[config.mk]
export PLATFORM = ihp-sg13g2
export DESIGN_NAME = palette_loader_flat
export DESIGN_NICKNAME = d
export VERILOG_FILES = /design/src/rtl/palette_loader_if.sv /design/src/rtl/palette_loader.sv /design/src/flat_wrapper.sv
export SDC_FILE = /design/constraint.sdc
export NUM_CORES = 1
export LEC_CHECK = 0
export BUFFER_PORTS_ARGS = -buffer_cell sg13g2_buf_2
export CORE_UTILIZATION = 50
export CTS_CLUSTER_DIAMETER = 200
export DETAILED_ROUTE_END_ITERATION = 10
export MAX_ROUTING_LAYER = Metal4
export PLACE_DENSITY = 0.86
export SLEW_MARGIN = 20
export SYNTH_ARGS = -nofsm -noshare
export SYNTH_HDL_FRONTEND = slang
export SYNTH_SLANG_ARGS = --single-unit
[constraint.sdc]
create_clock -name clk -period 3.4 [get_ports clk]
set_input_delay 0.17 -clock clk [delete_from_list [all_inputs] [get_ports clk]]
set_output_delay 0.17 -clock clk [all_outputs]
set_load 0.005 [all_outputs]
[src/rtl/palette_loader_if.sv]
// Host command stream, colour word streams and palette controller port
// bundled into one interface. The loader uses the slave view; the host and
// palette side uses the master view.
interface palette_loader_if;
  logic        cmdValid;
  logic        cmdReady;
  logic        cmdRead;
  logic [4:0]  cmdLayer;
  logic [4:0]  cmdStartColor;
  logic [4:0]  cmdCount;
  logic        wrDataValid;
  logic        wrDataReady;
  logic [47:0] wrData;
  logic        rdDataValid;
  logic        rdDataReady;
  logic [47:0] rdData;
  logic        palWriteEn;
  logic [4:0]  palLayer;
  logic [4:0]  palColor;
  logic [1:0]  palRGB;
  logic [15:0] palWriteData;
  logic [15:0] palReadData;
  logic        busy;
  logic        done;

  modport slave (
    input  cmdValid, cmdRead, cmdLayer, cmdStartColor, cmdCount,
    input  wrDataValid, wrData, rdDataReady, palReadData,
    output cmdReady, wrDataReady, rdDataValid, rdData,
    output palWriteEn, palLayer, palColor, palRGB, palWriteData, busy, done
  );

  modport master (
    output cmdValid, cmdRead, cmdLayer, cmdStartColor, cmdCount,
    output wrDataValid, wrData, rdDataReady, palReadData,
    input  cmdReady, wrDataReady, rdDataValid, rdData,
    input  palWriteEn, palLayer, palColor, palRGB, palWriteData, busy, done
  );
endinterface

[src/rtl/palette_loader.sv]
// Palette loader: turns host load/readback commands into per-channel
// palette writes (R, G, B from one 48-bit word) and assembles per-channel
// palette reads back into 48-bit words. Colour 0 is never addressed.
module palette_loader #(
  parameter int RD_LAT = 1
) (
  input  logic             clk,
  input  logic             rst,
  palette_loader_if.slave  bus
);

  typedef enum logic [2:0] {
    S_IDLE, S_FETCH, S_WR_R, S_WR_G, S_WR_B, S_RD_CH, S_RD_OUT
  } state_t;

  localparam logic [2:0] LAT_LAST = 3'(RD_LAT);

  state_t      r_state;
  state_t      w_state_next;
  logic [4:0]  r_layer;
  logic [4:0]  r_index;
  logic [4:0]  r_remaining;
  logic [47:0] r_wr_word;
  logic [47:0] r_rd_data;
  logic [1:0]  r_ch;
  logic [2:0]  r_lat_cnt;
  logic        r_done;

  logic        w_cmd_fire;
  logic        w_wr_fire;
  logic        w_rd_fire;
  logic        w_last;
  logic        w_lat_done;
  logic [4:0]  w_next_index;

  assign w_cmd_fire   = bus.cmdValid && (r_state == S_IDLE);
  assign w_wr_fire    = bus.wrDataValid && (r_state == S_FETCH);
  assign w_rd_fire    = bus.rdDataReady && (r_state == S_RD_OUT);
  assign w_last       = (r_remaining == 5'd1);
  assign w_lat_done   = (r_lat_cnt == LAT_LAST);
  // Index wraps 31 -> 1 so colour 0 is skipped entirely.
  assign w_next_index = (r_index == 5'd31) ? 5'd1 : r_index + 5'd1;

  assign bus.palLayer = r_layer;
  assign bus.palColor = r_index;
  assign bus.rdData   = r_rd_data;
  assign bus.busy     = (r_state != S_IDLE);
  assign bus.done     = r_done;

  // State register with synchronous active-low reset.
  always_ff @(posedge clk) begin
    if (!rst) r_state <= S_IDLE;
    else      r_state <= w_state_next;
  end

  // Next-state decode.
  always_comb begin
    w_state_next = r_state;
    case (r_state)
      S_IDLE:   if (w_cmd_fire && (bus.cmdCount != 5'd0))
                  w_state_next = bus.cmdRead ? S_RD_CH : S_FETCH;
      S_FETCH:  if (w_wr_fire) w_state_next = S_WR_R;
      S_WR_R:   w_state_next = S_WR_G;
      S_WR_G:   w_state_next = S_WR_B;
      S_WR_B:   w_state_next = w_last ? S_IDLE : S_FETCH;
      S_RD_CH:  if (w_lat_done && (r_ch == 2'd2)) w_state_next = S_RD_OUT;
      S_RD_OUT: if (w_rd_fire) w_state_next = w_last ? S_IDLE : S_RD_CH;
      default:  w_state_next = S_IDLE;
    endcase
  end

  // Per-state outputs; cmdReady is held low while reset is asserted.
  always_comb begin
    bus.cmdReady     = 1'b0;
    bus.wrDataReady  = 1'b0;
    bus.rdDataValid  = 1'b0;
    bus.palWriteEn   = 1'b0;
    bus.palRGB       = 2'b11;
    bus.palWriteData = 16'd0;
    case (r_state)
      S_IDLE:   bus.cmdReady = rst;
      S_FETCH:  bus.wrDataReady = 1'b1;
      S_WR_R: begin
        bus.palWriteEn   = 1'b1;
        bus.palRGB       = 2'b00;
        bus.palWriteData = r_wr_word[47:32];
      end
      S_WR_G: begin
        bus.palWriteEn   = 1'b1;
        bus.palRGB       = 2'b01;
        bus.palWriteData = r_wr_word[31:16];
      end
      S_WR_B: begin
        bus.palWriteEn   = 1'b1;
        bus.palRGB       = 2'b10;
        bus.palWriteData = r_wr_word[15:0];
      end
      S_RD_CH:  bus.palRGB = r_ch;
      S_RD_OUT: bus.rdDataValid = 1'b1;
      default:  ;
    endcase
  end

  // Command latch, index/count bookkeeping, read assembly and done pulse.
  always_ff @(posedge clk) begin
    if (!rst) begin
      r_layer     <= 5'd0;
      r_index     <= 5'd0;
      r_remaining <= 5'd0;
      r_wr_word   <= 48'd0;
      r_rd_data   <= 48'd0;
      r_ch        <= 2'd0;
      r_lat_cnt   <= 3'd0;
      r_done      <= 1'b0;
    end else begin
      r_done <= 1'b0;
      case (r_state)
        S_IDLE: if (w_cmd_fire) begin
          r_layer     <= bus.cmdLayer;
          r_index     <= (bus.cmdStartColor == 5'd0) ? 5'd1 : bus.cmdStartColor;
          r_remaining <= bus.cmdCount;
          r_ch        <= 2'd0;
          r_lat_cnt   <= 3'd0;
          if (bus.cmdCount == 5'd0) r_done <= 1'b1;
        end
        S_FETCH: if (w_wr_fire) r_wr_word <= bus.wrData;
        S_WR_B: begin
          r_remaining <= r_remaining - 5'd1;
          r_index     <= w_next_index;
          if (w_last) r_done <= 1'b1;
        end
        S_RD_CH: begin
          if (w_lat_done) begin
            r_lat_cnt <= 3'd0;
            case (r_ch)
              2'd0:    r_rd_data[47:32] <= bus.palReadData;
              2'd1:    r_rd_data[31:16] <= bus.palReadData;
              default: r_rd_data[15:0]  <= bus.palReadData;
            endcase
            r_ch <= (r_ch == 2'd2) ? 2'd0 : r_ch + 2'd1;
          end else begin
            r_lat_cnt <= r_lat_cnt + 3'd1;
          end
        end
        S_RD_OUT: if (w_rd_fire) begin
          r_remaining <= r_remaining - 5'd1;
          r_index     <= w_next_index;
          if (w_last) r_done <= 1'b1;
        end
        default: ;
      endcase
    end
  end

endmodule

[src/flat_wrapper.sv]
// flat-port wrapper written by rule: the top's interface ports become plain ports
module palette_loader_flat 
#(
  parameter int RD_LAT = 1
)
  (clk, rst, bus_cmdValid, bus_cmdRead, bus_cmdLayer, bus_cmdStartColor, bus_cmdCount, bus_wrDataValid, bus_wrData, bus_rdDataReady, bus_palReadData, bus_cmdReady, bus_wrDataReady, bus_rdDataValid, bus_rdData, bus_palWriteEn, bus_palLayer, bus_palColor, bus_palRGB, bus_palWriteData, bus_busy, bus_done);
  palette_loader_if bus_i ();
  input  logic clk;
  input  logic rst;
  input wire logic [$bits(bus_i.cmdValid)-1:0] bus_cmdValid;
  input wire logic [$bits(bus_i.cmdRead)-1:0] bus_cmdRead;
  input wire logic [$bits(bus_i.cmdLayer)-1:0] bus_cmdLayer;
  input wire logic [$bits(bus_i.cmdStartColor)-1:0] bus_cmdStartColor;
  input wire logic [$bits(bus_i.cmdCount)-1:0] bus_cmdCount;
  input wire logic [$bits(bus_i.wrDataValid)-1:0] bus_wrDataValid;
  input wire logic [$bits(bus_i.wrData)-1:0] bus_wrData;
  input wire logic [$bits(bus_i.rdDataReady)-1:0] bus_rdDataReady;
  input wire logic [$bits(bus_i.palReadData)-1:0] bus_palReadData;
  output wire logic [$bits(bus_i.cmdReady)-1:0] bus_cmdReady;
  output wire logic [$bits(bus_i.wrDataReady)-1:0] bus_wrDataReady;
  output wire logic [$bits(bus_i.rdDataValid)-1:0] bus_rdDataValid;
  output wire logic [$bits(bus_i.rdData)-1:0] bus_rdData;
  output wire logic [$bits(bus_i.palWriteEn)-1:0] bus_palWriteEn;
  output wire logic [$bits(bus_i.palLayer)-1:0] bus_palLayer;
  output wire logic [$bits(bus_i.palColor)-1:0] bus_palColor;
  output wire logic [$bits(bus_i.palRGB)-1:0] bus_palRGB;
  output wire logic [$bits(bus_i.palWriteData)-1:0] bus_palWriteData;
  output wire logic [$bits(bus_i.busy)-1:0] bus_busy;
  output wire logic [$bits(bus_i.done)-1:0] bus_done;
  assign bus_i.cmdValid = bus_cmdValid;
  assign bus_i.cmdRead = bus_cmdRead;
  assign bus_i.cmdLayer = bus_cmdLayer;
  assign bus_i.cmdStartColor = bus_cmdStartColor;
  assign bus_i.cmdCount = bus_cmdCount;
  assign bus_i.wrDataValid = bus_wrDataValid;
  assign bus_i.wrData = bus_wrData;
  assign bus_i.rdDataReady = bus_rdDataReady;
  assign bus_i.palReadData = bus_palReadData;
  assign bus_cmdReady = bus_i.cmdReady;
  assign bus_wrDataReady = bus_i.wrDataReady;
  assign bus_rdDataValid = bus_i.rdDataValid;
  assign bus_rdData = bus_i.rdData;
  assign bus_palWriteEn = bus_i.palWriteEn;
  assign bus_palLayer = bus_i.palLayer;
  assign bus_palColor = bus_i.palColor;
  assign bus_palRGB = bus_i.palRGB;
  assign bus_palWriteData = bus_i.palWriteData;
  assign bus_busy = bus_i.busy;
  assign bus_done = bus_i.done;
  palette_loader #(.RD_LAT(RD_LAT)) u_core (.clk(clk), .rst(rst), .bus(bus_i));
endmodule
==> impl_metrics.xml, run 1 <==
<?xml version="1.0" encoding="UTF-8"?>
<metrics>
  <group name="timing">
    <metric name="report.final.hold_viol_count" unit="">0</metric>
    <metric name="report.final.setup_viol" unit="">0</metric>
    <metric name="fanout_violations" unit="">1</metric>
    <metric name="final.min_clock_period" unit="ns">1.962</metric>
    <metric name="worst_pin_slew" unit="ns">0.3220</metric>
    <metric name="fin_tns_setup" unit="ns">0</metric>
    <metric name="postLayoutSetupSlackWorst" unit="ns">1.438</metric>
    <metric name="achievable-frequency" unit="GHz">0.5097</metric>
    <metric name="final_min_period_over_clock_period" unit="">0.5771</metric>
    <metric name="final-max-slew-violation-count" unit="">0</metric>
    <metric name="rsz0062_at_grt" unit="">no</metric>
    <metric name="timing.slew.headroom" unit="">0.8716</metric>
    <metric name="final.setup_skew" unit="ns">0.008960</metric>
  </group>
  <group name="cells_and_area">
    <metric name="diodes" unit="">0</metric>
    <metric name="nNetsFinal" unit="">1050</metric>
    <metric name="drive_above_1_share" unit="">0.2358</metric>
    <metric name="flow.area_growth_from_synthesis" unit="%">37.93</metric>
    <metric name="layout.cells.non_filler" unit="">971</metric>
    <metric name="final_cell_area" unit="mm²">0.01513</metric>
  </group>
  <group name="pwr">
    <metric name="combinationalPowerShare" unit="">0.166</metric>
    <metric name="p_sw_frac" unit="">0.2104</metric>
    <metric name="internal_power" unit="W">0.003940</metric>
    <metric name="total_switching_power" unit="W">0.001050</metric>
    <metric name="power.ir.vdd_worst" unit="V">0.008888</metric>
    <metric name="power_density" unit="mW/mm²">329.9</metric>
    <metric name="power_leakage" unit="nW">499.3</metric>
    <metric name="p_seq_frac" unit="">0.443</metric>
    <metric name="p_clk_frac" unit="">0.391</metric>
  </group>
  <group name="route">
    <metric name="drt_pre_antenna_iters" unit="">6</metric>
    <metric name="vias" unit="">5088</metric>
    <metric name="wirelength_metal2" unit="µm">13380</metric>
    <metric name="dr.first_iter.drc_count" unit="">346</metric>
    <metric name="drcViolationCount" unit="">0</metric>
    <metric name="routed-wl-metal3" unit="µm">9706</metric>
    <metric name="routed_wl" unit="µm">23600</metric>
    <metric name="wl_per_cell" unit="µm">24.30</metric>
    <metric name="routed_antenna_nets" unit="">0</metric>
    <metric name="route.detailed.vias_per_inst" unit="">5.240</metric>
    <metric name="wl_metal4" unit="µm">505</metric>
  </group>
  <group name="critical_path">
    <metric name="critical-path-top-delay-family" unit="">buffers and inverters</metric>
    <metric name="timing.critical_path.buf_inv" unit="">6</metric>
    <metric name="critical_path_peak_fanout" unit="">8</metric>
    <metric name="timing.critical_path.from_type" unit="">flip-flop</metric>
    <metric name="crit_path_end_kind" unit="">primary output</metric>
    <metric name="regToRegStartpoint" unit="">u_core.r_state[0]</metric>
    <metric name="ff2ff_path_depth" unit="">8</metric>
    <metric name="worstSetupPathType" unit="">reg2out</metric>
    <metric name="setup.reg_to_reg.worst_slack" unit="ns">1.52</metric>
    <metric name="worst-endpoint-required" unit="ns">3.23</metric>
    <metric name="arrival" unit="ns">1.79</metric>
    <metric name="reg2reg_to" unit="">u_core.bus.rdData[34]</metric>
    <metric name="critical_path.cell_chain" unit="">buf_1, inv_1, nor2_1, buf_1, buf_1, a22oi_1, inv_1, buf_2</metric>
    <metric name="cpMaxStageDelayCell" unit="">sg13g2_buf_1</metric>
    <metric name="path_common_cell" unit="">sg13g2_buf_1</metric>
    <metric name="critical-path-max-stage-delay" unit="ns">0.24</metric>
  </group>
  <group name="synthesis">
    <metric name="synth_warnings" unit="">1</metric>
    <metric name="synth_top_flop_cell" unit="">sg13g2_dfrbpq_1</metric>
    <metric name="synth_sequential_area_ratio" unit="">0.5359</metric>
    <metric name="netlist_top_cells_count" unit="">120 x sg13g2_dfrbpq_1, 81 x sg13g2_mux2_1, 69 x sg13g2_and2_1</metric>
    <metric name="ys_types" unit="">34</metric>
    <metric name="postSynthRegisterBits" unit="">120</metric>
    <metric name="post-synth-top-count-cell" unit="">sg13g2_dfrbpq_1</metric>
    <metric name="synthDominantCellAreaShare" unit="">0.5359</metric>
    <metric name="synthCells" unit="">601</metric>
    <metric name="mappedNetlistArea" unit="mm²">0.01097</metric>
    <metric name="synth_area_leader_cell" unit="">sg13g2_dfrbpq_1</metric>
    <metric name="synth_top_cells_by_area" unit="">sg13g2_dfrbpq_1 54%, sg13g2_mux2_1 13%, sg13g2_and2_1 5.7%, sg13g2_a21oi_1 3.3%, sg13g2_nand2_1 3.2%</metric>
    <metric name="postSynthAreaPerCell" unit="µm²">18.25</metric>
  </group>
  <group name="worst_hold_path">
    <metric name="holdCritPathClass" unit="">in2reg</metric>
    <metric name="worstHoldPathCells" unit="">4</metric>
    <metric name="min-delay-start" unit="">bus_rdDataReady</metric>
    <metric name="hold-path-endpoint" unit="">u_core.r_state[1]</metric>
  </group>
  <group name="global_routing">
    <metric name="grt.busiest_layer" unit="">Metal2</metric>
    <metric name="groute.usage.overall" unit="">0.1322</metric>
    <metric name="globalRoutemetal4Util" unit="">0</metric>
    <metric name="grt_util_metal3" unit="">0.1413</metric>
    <metric name="grt.metal2_usage" unit="">0.2527</metric>
    <metric name="number_of_antenna_violations_at_the_first_check_in_global_routing" unit="">0</metric>
    <metric name="grt_first_pass_wirelength" unit="µm">36780</metric>
    <metric name="grt_pass1_vias" unit="">5432</metric>
    <metric name="overflow" unit="">0</metric>
    <metric name="grt_start_max_net_pins" unit="">17</metric>
  </group>
  <group name="clock_network">
    <metric name="clock_net_sink_count" unit="">120</metric>
    <metric name="cts_max_path_buffers" unit="">3</metric>
    <metric name="htreeDepth" unit="">5</metric>
    <metric name="worstSkewPairLatency" unit="ns">0.37</metric>
    <metric name="cts_tree" unit="">built</metric>
    <metric name="cts_inserted_buffers" unit="">49</metric>
    <metric name="clockRootBuffer" unit="">sg13g2_buf_8</metric>
    <metric name="post_cts.repair.setup_buffers" unit="">0</metric>
    <metric name="cts_clock_pin_slew_for_the_worst_setup_and_hold_paths" unit="ns">0.02</metric>
  </group>
  <group name="floorplan">
    <metric name="floorplan.initialDensity" unit="">0.5166</metric>
    <metric name="die_outline_area" unit="mm²">0.03353</metric>
    <metric name="num_rows" unit="">38</metric>
    <metric name="ios" unit="">167</metric>
    <metric name="well_tap_count" unit="">0</metric>
    <metric name="floorplan.die.height" unit="µm">183.1</metric>
    <metric name="chipWidth" unit="µm">183.1</metric>
    <metric name="placeable_core_region" unit="mm²">0.02124</metric>
  </group>
  <group name="placement">
    <metric name="place.detailed.instances" unit="">892</metric>
    <metric name="dpl_cell_area" unit="mm²">0.01322</metric>
    <metric name="port_buffers" unit="">166</metric>
    <metric name="routability_congestion_estimate_from_global_placement" unit="">0.6756</metric>
    <metric name="dpl.hpwl" unit="µm">17450</metric>
    <metric name="pre_cts_ws" unit="ns">1.580</metric>
  </group>
  <group name="run_status">
    <metric name="status" unit="">complete, but fails checks</metric>
    <metric name="violated_checks" unit="">max-fanout violations</metric>
  </group>
  <group name="flow_run">
    <metric name="max_cap_check_violation_count" unit="">0</metric>
  </group>
</metrics>
-- tightest hold or removal path: stages --
cell and delay (ns):
sg13g2_buf_2 0.06, sg13g2_a21oi_1 0.07, sg13g2_a21oi_1 0.04, sg13g2_nor2_1 0.03
-- flip-flops by register name (all words and copies together), names as in the netlist --
name	flops
u_core.bus.rdData	48
u_core.r_wr_word	48
u_core.bus.palColor	5
u_core.bus.palLayer	5
u_core.r_remaining	5
u_core.r_lat_cnt	3
u_core.r_state	3
u_core.r_ch	2
u_core.bus.done	1
-- cell families after synthesis --
kind of cell | share of synthesized area
and+or+nand+nor | 0.1793
buffers and inverters | 0.05988
DFF | 0.5359
other | 0.0006616
AOI/OAI and AO/OA | 0.08892
xor gates and xnor gates | 0.001323
muxes | 0.1340
-- stage by stage --
stage,hold WS (ns),util,total power (W)
global route,0.02701,0.7125,0.005201
floorplan,0.2689,-,0.002839
global placement,0.2759,0.6227,0.003017
detailed placement,0.2795,0.6227,0.003031
finish,0.04572,0.7125,0.004991
CTS,0.02546,0.7125,0.005009
-- layer usage --
layer | vias to the layer above | part of all wire
Metal1 | 2750 | -
Metal2 | 2246 | 0.57
Metal3 | 92 | 0.41
Metal4 | 0 | 0.021
Metal5 | - | 0
-- power by group through the flow --
stage	Sequential [W]	Combinational (W)	Clock [W]
6_report	0.00221	0.000830	0.00195
5_1_grt	0.00223	0.000917	0.00206
2_1_floorplan	0.00219	0.000649	0
4_1_cts	0.00221	0.000828	0.00197
3_5_place_dp	0.00223	0.000806	0
3_3_place_gp	0.00222	0.000796	0
-- cell type report --
class | count | area (µm²)
Timing Repair Buffer | 242 | 2257
Multi-Input combinational cell | 405 | 4427
Sequential cell | 120 | 5879
Tie cell | 120 | 870.9
Clock buffer | 49 | 1504
Inverter | 27 | 148.8
Fill cell | 942 | 6105
Clock inverter | 8 | 43.55
-- worst max-delay path by stage --
stage / start / to / depth (start not counted)
3_5_place_dp: u_core.r_state[0] / u_core.bus.rdData[34] / 8
5_1_grt: u_core.r_state[1] / bus_palWriteData[14] / 8
3_3_place_gp: u_core.r_state[0] / u_core.bus.rdData[35] / 8
2_1_floorplan: u_core.r_state[0] / u_core.bus.rdData[10] / 9
4_1_cts: u_core.r_state[1] / bus_palWriteData[14] / 8
6_report: u_core.r_state[1] / bus_palWriteData[14] / 8
-- cell usage in the layout, fill, tap and decap left out, types with 5 or more instances in the layout --
cell type and n:
sg13g2_mux2_1 81, sg13g2_nand2b_1 22, sg13g2_nor2b_1 5, sg13g2_a22oi_1 22, sg13g2_nor4_1 5, sg13g2_nand3_1 24
sg13g2_a21oi_1 40, sg13g2_nor2_1 21, sg13g2_nand4_1 7, sg13g2_buf_2 166, sg13g2_buf_8 33, sg13g2_dlygate4sd3_1 22
sg13g2_buf_1 54, sg13g2_buf_16 16, sg13g2_and2_1 69, sg13g2_dfrbpq_1 120, sg13g2_o21ai_1 32, sg13g2_inv_1 34
sg13g2_nor3_1 5, sg13g2_tiehi 120, sg13g2_nand2_2 9, sg13g2_nand2_1 48
-- what timing repair did --
action,in CTS,in global routing
resized for setup,0,0
endpoints found under the hold margin,34,0
hold buffers,22,0
Note: power is estimated with default switching activity, not from simulation.
==> run 2, diff against run 1 <==
Settings changed: CORE_UTILIZATION 50 to 49, PLACE_DENSITY 0.86 to 0.87.
Clock period 3.4 ns to 1.6 ns, I/O delays scaled along.
==> impl_metrics.xml, run 2 (same netlist as run 1, synthesis figures left out) <==
<?xml version="1.0" encoding="UTF-8"?>
<metrics>
  <group name="critical_path">
    <metric name="regToRegStartpoint" unit="">u_core.r_state[0]</metric>
    <metric name="critical_path.cell_chain" unit="">buf_2, buf_4, buf_2, mux2_1, a22oi_1, inv_1, buf_2</metric>
    <metric name="worst-endpoint-required" unit="ns">1.52</metric>
    <metric name="worstSetupPathType" unit="">reg2out</metric>
    <metric name="critical_path_peak_fanout" unit="">8</metric>
    <metric name="timing.critical_path.from_type" unit="">flip-flop</metric>
    <metric name="critical-path-top-delay-family" unit="">buffers and inverters</metric>
    <metric name="setup.reg_to_reg.worst_slack" unit="ns">0.16</metric>
    <metric name="ff2ff_path_depth" unit="">7</metric>
    <metric name="timing.critical_path.buf_inv" unit="">5</metric>
    <metric name="crit_path_end_kind" unit="">primary output</metric>
    <metric name="cpMaxStageDelayCell" unit="">sg13g2_dfrbpq_1</metric>
    <metric name="arrival" unit="ns">1.42</metric>
    <metric name="reg2reg_to" unit="">u_core.bus.rdData[33]</metric>
    <metric name="path_common_cell" unit="">sg13g2_buf_2</metric>
    <metric name="critical-path-max-stage-delay" unit="ns">0.23</metric>
  </group>
  <group name="timing">
    <metric name="report.final.setup_viol" unit="">0</metric>
    <metric name="fin_tns_setup" unit="ns">0</metric>
    <metric name="report.final.hold_viol_count" unit="">0</metric>
    <metric name="final.min_clock_period" unit="ns">1.504</metric>
    <metric name="worst_pin_slew" unit="ns">0.3255</metric>
    <metric name="fanout_violations" unit="">1</metric>
    <metric name="final.setup_skew" unit="ns">0.007756</metric>
    <metric name="rsz0062_at_grt" unit="">no</metric>
    <metric name="postLayoutSetupSlackWorst" unit="ns">0.09639</metric>
    <metric name="final_min_period_over_clock_period" unit="">0.9398</metric>
    <metric name="final-max-slew-violation-count" unit="">0</metric>
    <metric name="timing.slew.headroom" unit="">0.8702</metric>
    <metric name="worst_hold_slack" unit="ns">0.01953</metric>
    <metric name="achievable-frequency" unit="GHz">0.6651</metric>
  </group>
  <group name="floorplan">
    <metric name="floorplan.initialDensity" unit="">0.4985</metric>
    <metric name="die_outline_area" unit="mm²">0.03409</metric>
    <metric name="well_tap_count" unit="">0</metric>
    <metric name="placeable_core_region" unit="mm²">0.02201</metric>
    <metric name="ios" unit="">167</metric>
    <metric name="chipWidth" unit="µm">184.6</metric>
    <metric name="num_rows" unit="">39</metric>
    <metric name="floorplan.die.height" unit="µm">184.6</metric>
  </group>
  <group name="placement">
    <metric name="pre_cts_ws" unit="ns">0.1632</metric>
    <metric name="routability_congestion_estimate_from_global_placement" unit="">0.6714</metric>
    <metric name="dpl.hpwl" unit="µm">18000</metric>
    <metric name="port_buffers" unit="">166</metric>
  </group>
  <group name="pwr">
    <metric name="power_leakage" unit="nW">512.8</metric>
    <metric name="combinationalPowerShare" unit="">0.180</metric>
    <metric name="p_clk_frac" unit="">0.385</metric>
    <metric name="total_switching_power" unit="W">0.002305</metric>
    <metric name="power.ir.vdd_worst" unit="V">0.01263</metric>
    <metric name="p_seq_frac" unit="">0.435</metric>
    <metric name="power_density" unit="mW/mm²">668.2</metric>
    <metric name="p_sw_frac" unit="">0.2134</metric>
    <metric name="internal_power" unit="W">0.008496</metric>
  </group>
  <group name="flow_run">
    <metric name="max_cap_check_violation_count" unit="">0</metric>
  </group>
  <group name="global_routing">
    <metric name="number_of_antenna_violations_at_the_first_check_in_global_routing" unit="">0</metric>
    <metric name="grt_start_max_net_pins" unit="">17</metric>
    <metric name="groute.usage.overall" unit="">0.1419</metric>
    <metric name="grt_pass1_vias" unit="">5558</metric>
    <metric name="grt_first_pass_wirelength" unit="µm">39560</metric>
    <metric name="overflow" unit="">0</metric>
  </group>
  <group name="clock_network">
    <metric name="cts_max_path_buffers" unit="">3</metric>
    <metric name="worstSkewPairLatency" unit="ns">0.36</metric>
    <metric name="clockRootBuffer" unit="">sg13g2_buf_8</metric>
    <metric name="cts_tree" unit="">built</metric>
    <metric name="htreeDepth" unit="">5</metric>
    <metric name="cts_clock_pin_slew_for_the_worst_setup_and_hold_paths" unit="ns">0.02</metric>
    <metric name="clock_net_sink_count" unit="">120</metric>
    <metric name="cts_inserted_buffers" unit="">49</metric>
  </group>
  <group name="route">
    <metric name="wl_per_cell" unit="µm">25.19</metric>
    <metric name="routed_antenna_nets" unit="">0</metric>
    <metric name="vias" unit="">5573</metric>
    <metric name="drt_pre_antenna_iters" unit="">5</metric>
    <metric name="route.detailed.vias_per_inst" unit="">5.379</metric>
    <metric name="drcViolationCount" unit="">0</metric>
    <metric name="dr.first_iter.drc_count" unit="">307</metric>
    <metric name="routed_wl" unit="µm">26100</metric>
  </group>
  <group name="worst_hold_path">
    <metric name="worstHoldPathCells" unit="">4</metric>
    <metric name="hold-path-endpoint" unit="">u_core.r_lat_cnt[2]</metric>
    <metric name="holdCritPathClass" unit="">in2reg</metric>
    <metric name="min-delay-start" unit="">bus_cmdValid</metric>
  </group>
  <group name="cells_and_area">
    <metric name="layout.cells.most_common" unit="">sg13g2_buf_2</metric>
    <metric name="nNetsFinal" unit="">1115</metric>
    <metric name="utilization" unit="">0.7345</metric>
    <metric name="drive_above_1_share" unit="">0.2346</metric>
    <metric name="most_used_cells_in_the_layout_excluding_fill_and_tap_cells" unit="">175 x sg13g2_buf_2, 120 x sg13g2_dfrbpq_1, 120 x sg13g2_tiehi, 81 x sg13g2_mux2_1, 77 x sg13g2_dlygate4sd3_1</metric>
    <metric name="diodes" unit="">0</metric>
    <metric name="flow.area_growth_from_synthesis" unit="%">47.35</metric>
  </group>
  <group name="run_status">
    <metric name="status" unit="">complete, but fails checks</metric>
    <metric name="violated_checks" unit="">max-fanout violations</metric>
  </group>
</metrics>
## run 2: cell count changes in the layout (fill, tap and decap cells not counted)
cell	delta
sg13g2_nor2_2	+1
sg13g2_nand2_2	+1
sg13g2_buf_2	+9
sg13g2_dlygate4sd3_1	+55
sg13g2_buf_4	+1
sg13g2_buf_1	-2
sg13g2_buf_8	+2
sg13g2_nor2_1	-1
sg13g2_nand2_1	-1
## run 2: cell type report
cell class | instances | area [µm²]
flip-flops and latches | 120 | 5879
fillers | 889 | 5842
multi-input cells | 405 | 4434
repair buffers | 307 | 3284
clock buffers | 49 | 1504
tie cells | 120 | 870.9
inverters | 27 | 148.8
clock inverters | 8 | 43.55
## run 2: what timing repair did
action / CTS / global route
hold endpoints to repair: 103 / 0
hold buffers: 77 / 0
setup endpoints to repair: 11 / 12
gates resized for setup: 4 / 3
setup buffers: 0 / 1
pin swaps: 0 / 1
## run 2: power groups by stage
| stage | combinational [W] | sequential (W) | clock, W |
|---|---|---|---|
| after floorplan | 0.00138 | 0.00465 | 0 |
| after global placement | 0.00173 | 0.00472 | 0 |
| after detailed placement | 0.00178 | 0.00473 | 0 |
| after CTS | 0.00191 | 0.00470 | 0.00417 |
| after global routing | 0.00212 | 0.00473 | 0.00435 |
| final | 0.00195 | 0.00470 | 0.00415 |
## run 2: worst register-to-register path, stage delays in order, from the launching register on
cell             delay [ns]
sg13g2_dfrbpq_1        0.23
sg13g2_nor2b_2         0.22
sg13g2_nand4_1         0.22
sg13g2_nor3_2          0.14
sg13g2_buf_8           0.11
sg13g2_buf_1           0.17
sg13g2_nand2_1         0.11
sg13g2_a21oi_1         0.09
## run 2: worst max-delay path by stage
| stage | startpoint | endpoint | slack [ns] | cells after the start |
|---|---|---|---|---|
| after floorplan | u_core.r_state[0] | u_core.bus.rdData[10] | 0.36 | 9 |
| after global placement | u_core.r_state[0] | u_core.bus.rdData[46] | 0.22 | 6 |
| after detailed placement | u_core.r_state[0] | u_core.r_wr_word[12] | 0.16 | 7 |
| after CTS | u_core.r_state[0] | bus_palWriteData[8] | 0.02 | 7 |
| after global routing | u_core.r_state[0] | bus_palWriteData[9] | 0.006 | 7 |
| final | u_core.r_state[0] | bus_palWriteData[9] | 0.1 | 7 |
## run 2: metrics by stage
stage | instances | power, W | cell area, µm²
5_1_grt | 1036 | 0.01121 | 16160
4_1_cts | 1035 | 0.01078 | 16130
3_3_place_gp | 901 | 0.006455 | 13320
6_report | 1036 | 0.01080 | 16160
2_1_floorplan | 720 | 0.006032 | 11830
3_5_place_dp | 901 | 0.006506 | 13320
## run 2: metal layers
layer,GRT usage,wire length [µm],part of all wire
Metal5,-,0,0
Metal2,0.2856,15250,0.58
Metal3,0.1366,9761,0.37
Metal4,0.005269,1093,0.042
==> run 3, diff against run 2 <==
Settings changed: CORE_UTILIZATION 49 to 40, PLACE_DENSITY 0.87 to 0.75.
==> impl_metrics.xml, run 3 (same netlist as run 1, synthesis figures left out) <==
<?xml version="1.0" encoding="UTF-8"?>
<metrics>
  <group name="run_status">
    <metric name="status" unit="">complete, but fails checks</metric>
    <metric name="violated_checks" unit="">max-fanout violations</metric>
  </group>
  <group name="timing">
    <metric name="report.final.setup_viol" unit="">0</metric>
    <metric name="final_min_period_over_clock_period" unit="">0.9270</metric>
    <metric name="fanout_violations" unit="">1</metric>
    <metric name="worst_pin_slew" unit="ns">0.3316</metric>
    <metric name="report.final.hold_viol_count" unit="">0</metric>
    <metric name="final.setup_skew" unit="ns">0.005352</metric>
    <metric name="final.min_clock_period" unit="ns">1.483</metric>
    <metric name="final-max-slew-violation-count" unit="">0</metric>
    <metric name="timing.slew.headroom" unit="">0.8678</metric>
    <metric name="achievable-frequency" unit="GHz">0.6742</metric>
  </group>
  <group name="cells_and_area">
    <metric name="layout.cells.most_common" unit="">sg13g2_buf_2</metric>
    <metric name="final_cell_area" unit="mm²">0.01627</metric>
    <metric name="nNetsFinal" unit="">1121</metric>
    <metric name="layout.area.seq" unit="mm²">0.005879</metric>
    <metric name="flow.area_growth_from_synthesis" unit="%">48.28</metric>
    <metric name="filler_cell_count" unit="">1328</metric>
    <metric name="drive_above_1_share" unit="">0.2370</metric>
    <metric name="most_used_cells_in_the_layout_excluding_fill_and_tap_cells" unit="">177 x sg13g2_buf_2, 120 x sg13g2_dfrbpq_1, 120 x sg13g2_tiehi, 81 x sg13g2_mux2_1, 81 x sg13g2_dlygate4sd3_1</metric>
    <metric name="diodes" unit="">0</metric>
    <metric name="multi_input_comb_area" unit="mm²">0.004431</metric>
  </group>
  <group name="route">
    <metric name="routed_antenna_nets" unit="">0</metric>
    <metric name="routed-wl-metal3" unit="µm">10080</metric>
    <metric name="route.detailed.vias_per_inst" unit="">5.326</metric>
    <metric name="drcViolationCount" unit="">0</metric>
    <metric name="routed_wl" unit="µm">25650</metric>
    <metric name="vias" unit="">5550</metric>
    <metric name="wirelength_metal2" unit="µm">14450</metric>
    <metric name="top_layer_used" unit="">Metal4</metric>
    <metric name="dr.first_iter.drc_count" unit="">296</metric>
    <metric name="drt_pre_antenna_iters" unit="">4</metric>
    <metric name="wl_metal4" unit="µm">1129</metric>
    <metric name="wl_per_cell" unit="µm">24.62</metric>
  </group>
  <group name="placement">
    <metric name="port_buffers" unit="">166</metric>
    <metric name="routability_congestion_estimate_from_global_placement" unit="">0.6816</metric>
    <metric name="dpl.hpwl" unit="µm">17780</metric>
    <metric name="dpl_cell_area" unit="mm²">0.01334</metric>
  </group>
  <group name="global_routing">
    <metric name="groute.usage.overall" unit="">0.1179</metric>
    <metric name="number_of_antenna_violations_at_the_first_check_in_global_routing" unit="">0</metric>
    <metric name="grt_start_max_net_pins" unit="">17</metric>
    <metric name="grt_first_pass_wirelength" unit="µm">38760</metric>
    <metric name="grt_pass1_vias" unit="">5640</metric>
    <metric name="overflow" unit="">0</metric>
  </group>
  <group name="clock_network">
    <metric name="clock_net_sink_count" unit="">120</metric>
    <metric name="clockRootBuffer" unit="">sg13g2_buf_8</metric>
    <metric name="cts_clock_pin_slew_for_the_worst_setup_and_hold_paths" unit="ns">0.02</metric>
    <metric name="htreeDepth" unit="">5</metric>
    <metric name="cts_max_path_buffers" unit="">3</metric>
    <metric name="cts_inserted_buffers" unit="">49</metric>
    <metric name="worstSkewPairLatency" unit="ns">0.37</metric>
    <metric name="cts_tree" unit="">built</metric>
  </group>
  <group name="critical_path">
    <metric name="arrival" unit="ns">1.40</metric>
    <metric name="critical_path_peak_fanout" unit="">7</metric>
    <metric name="path_common_cell" unit="">sg13g2_buf_2</metric>
    <metric name="reg2reg_to" unit="">u_core.r_wr_word[0]</metric>
    <metric name="worst-endpoint-required" unit="ns">1.52</metric>
    <metric name="cpMaxStageDelayCell" unit="">sg13g2_dfrbpq_1</metric>
    <metric name="ff2ff_path_depth" unit="">7</metric>
    <metric name="critical-path-max-stage-delay" unit="ns">0.21</metric>
    <metric name="timing.critical_path.from_type" unit="">flip-flop</metric>
    <metric name="critical_path.cell_chain" unit="">buf_2, buf_4, buf_2, mux2_1, a22oi_1, inv_1, buf_2</metric>
    <metric name="worstSetupPathType" unit="">reg2out</metric>
    <metric name="crit_path_end_kind" unit="">primary output</metric>
    <metric name="setup.reg_to_reg.worst_slack" unit="ns">0.16</metric>
    <metric name="regToRegStartpoint" unit="">u_core.r_state[0]</metric>
  </group>
  <group name="worst_hold_path">
    <metric name="hold-path-endpoint" unit="">u_core.r_lat_cnt[2]</metric>
    <metric name="worstHoldPathCells" unit="">4</metric>
    <metric name="min-delay-start" unit="">bus_cmdValid</metric>
    <metric name="holdCritPathClass" unit="">in2reg</metric>
  </group>
  <group name="floorplan">
    <metric name="chipWidth" unit="µm">200.6</metric>
    <metric name="placeable_core_region" unit="mm²">0.02684</metric>
    <metric name="floorplan.initialDensity" unit="">0.4087</metric>
    <metric name="well_tap_count" unit="">0</metric>
    <metric name="floorplan.die.height" unit="µm">200.6</metric>
    <metric name="num_rows" unit="">43</metric>
    <metric name="ios" unit="">167</metric>
    <metric name="die_outline_area" unit="mm²">0.04024</metric>
  </group>
  <group name="pwr">
    <metric name="power_leakage" unit="nW">800.7</metric>
    <metric name="power_density" unit="mW/mm²">667.7</metric>
    <metric name="total_power" unit="W">0.01086</metric>
    <metric name="power.ir.vdd_worst" unit="V">0.01080</metric>
  </group>
  <group name="flow_run">
    <metric name="max_cap_check_violation_count" unit="">0</metric>
  </group>
</metrics>
## run 3: changes by cell type in the layout (fill, tap and decap cells not counted)
cell	before	now
sg13g2_buf_1	52	49
sg13g2_nand2_1	47	48
sg13g2_buf_2	175	177
sg13g2_nand2_2	10	9
sg13g2_dlygate4sd3_1	77	81
sg13g2_buf_4	1	4
## run 3: final cells by class
| class | instances | share of cell area |
|---|---|---|
| Tie cell | 120 | 0.05354 |
| Inverter | 27 | 0.009147 |
| Timing Repair Buffer | 313 | 0.2084 |
| Multi-Input combinational cell | 405 | 0.2724 |
| Clock inverter | 8 | 0.002677 |
| Sequential cell | 120 | 0.3614 |
| Clock buffer | 49 | 0.09247 |
## run 3: worst max path at each step
| stage | start | end |
|---|---|---|
| floorplan | u_core.r_state[0] | u_core.bus.rdData[10] |
| finish | u_core.r_state[0] | bus_palWriteData[4] |
| global route | u_core.r_state[0] | bus_palWriteData[4] |
| global placement | u_core.r_state[0] | u_core.bus.rdData[34] |
| CTS | u_core.r_state[0] | bus_palWriteData[10] |
| detailed placement | u_core.r_state[0] | u_core.bus.rdData[34] |
## run 3: worst max-delay path, delay by kind of cell (launching register included)
family / cells / cell delay [ns]
buffers and inverters: 5 / 0.55
AO/OA/AOI/OAI: 1 / 0.09
flip-flops: 1 / 0.21
multiplexers: 1 / 0.19
## run 3: metal layers
metal | global-route usage | vias up
Metal1 | - | 2901
Metal4 | 0.005214 | 0
Metal3 | 0.1232 | 139
Metal2 | 0.2237 | 2510
Metal5 | - | -
## run 3: per-stage QoR
stage | worst slack (ns) | setup TNS (ns) | utilization | hold slack [ns] | cells
global placement | 0.1982 | 0 | 0.4970 | 0.2562 | 902
finish | 0.1168 | 0 | 0.6061 | 0.05166 | 1042
CTS | 0.03227 | 0 | 0.6043 | 0.03117 | 1040
detailed placement | 0.1845 | 0 | 0.4970 | 0.2579 | 902
global route | -0.001194 | -0.001194 | 0.6061 | 0.04285 | 1042
floorplan | 0.3566 | 0 | - | 0.1789 | 720
## run 3: power breakdown
part           switching, W  internal, W  total (W)
Clock               0.00117      0.00297    0.00414
Combinational      0.000982      0.00105    0.00203
Sequential         0.000166      0.00452    0.00469
Total               0.00232      0.00854     0.0109
## run 3: repair_timing
action                                  CTS  global route
hold buffers                             81             0
setup buffers                             0             2
gates resized for setup                   4             5
hold endpoints to repair                110             0
pin swaps                                 0             1
endpoints found under the setup margin   17            16
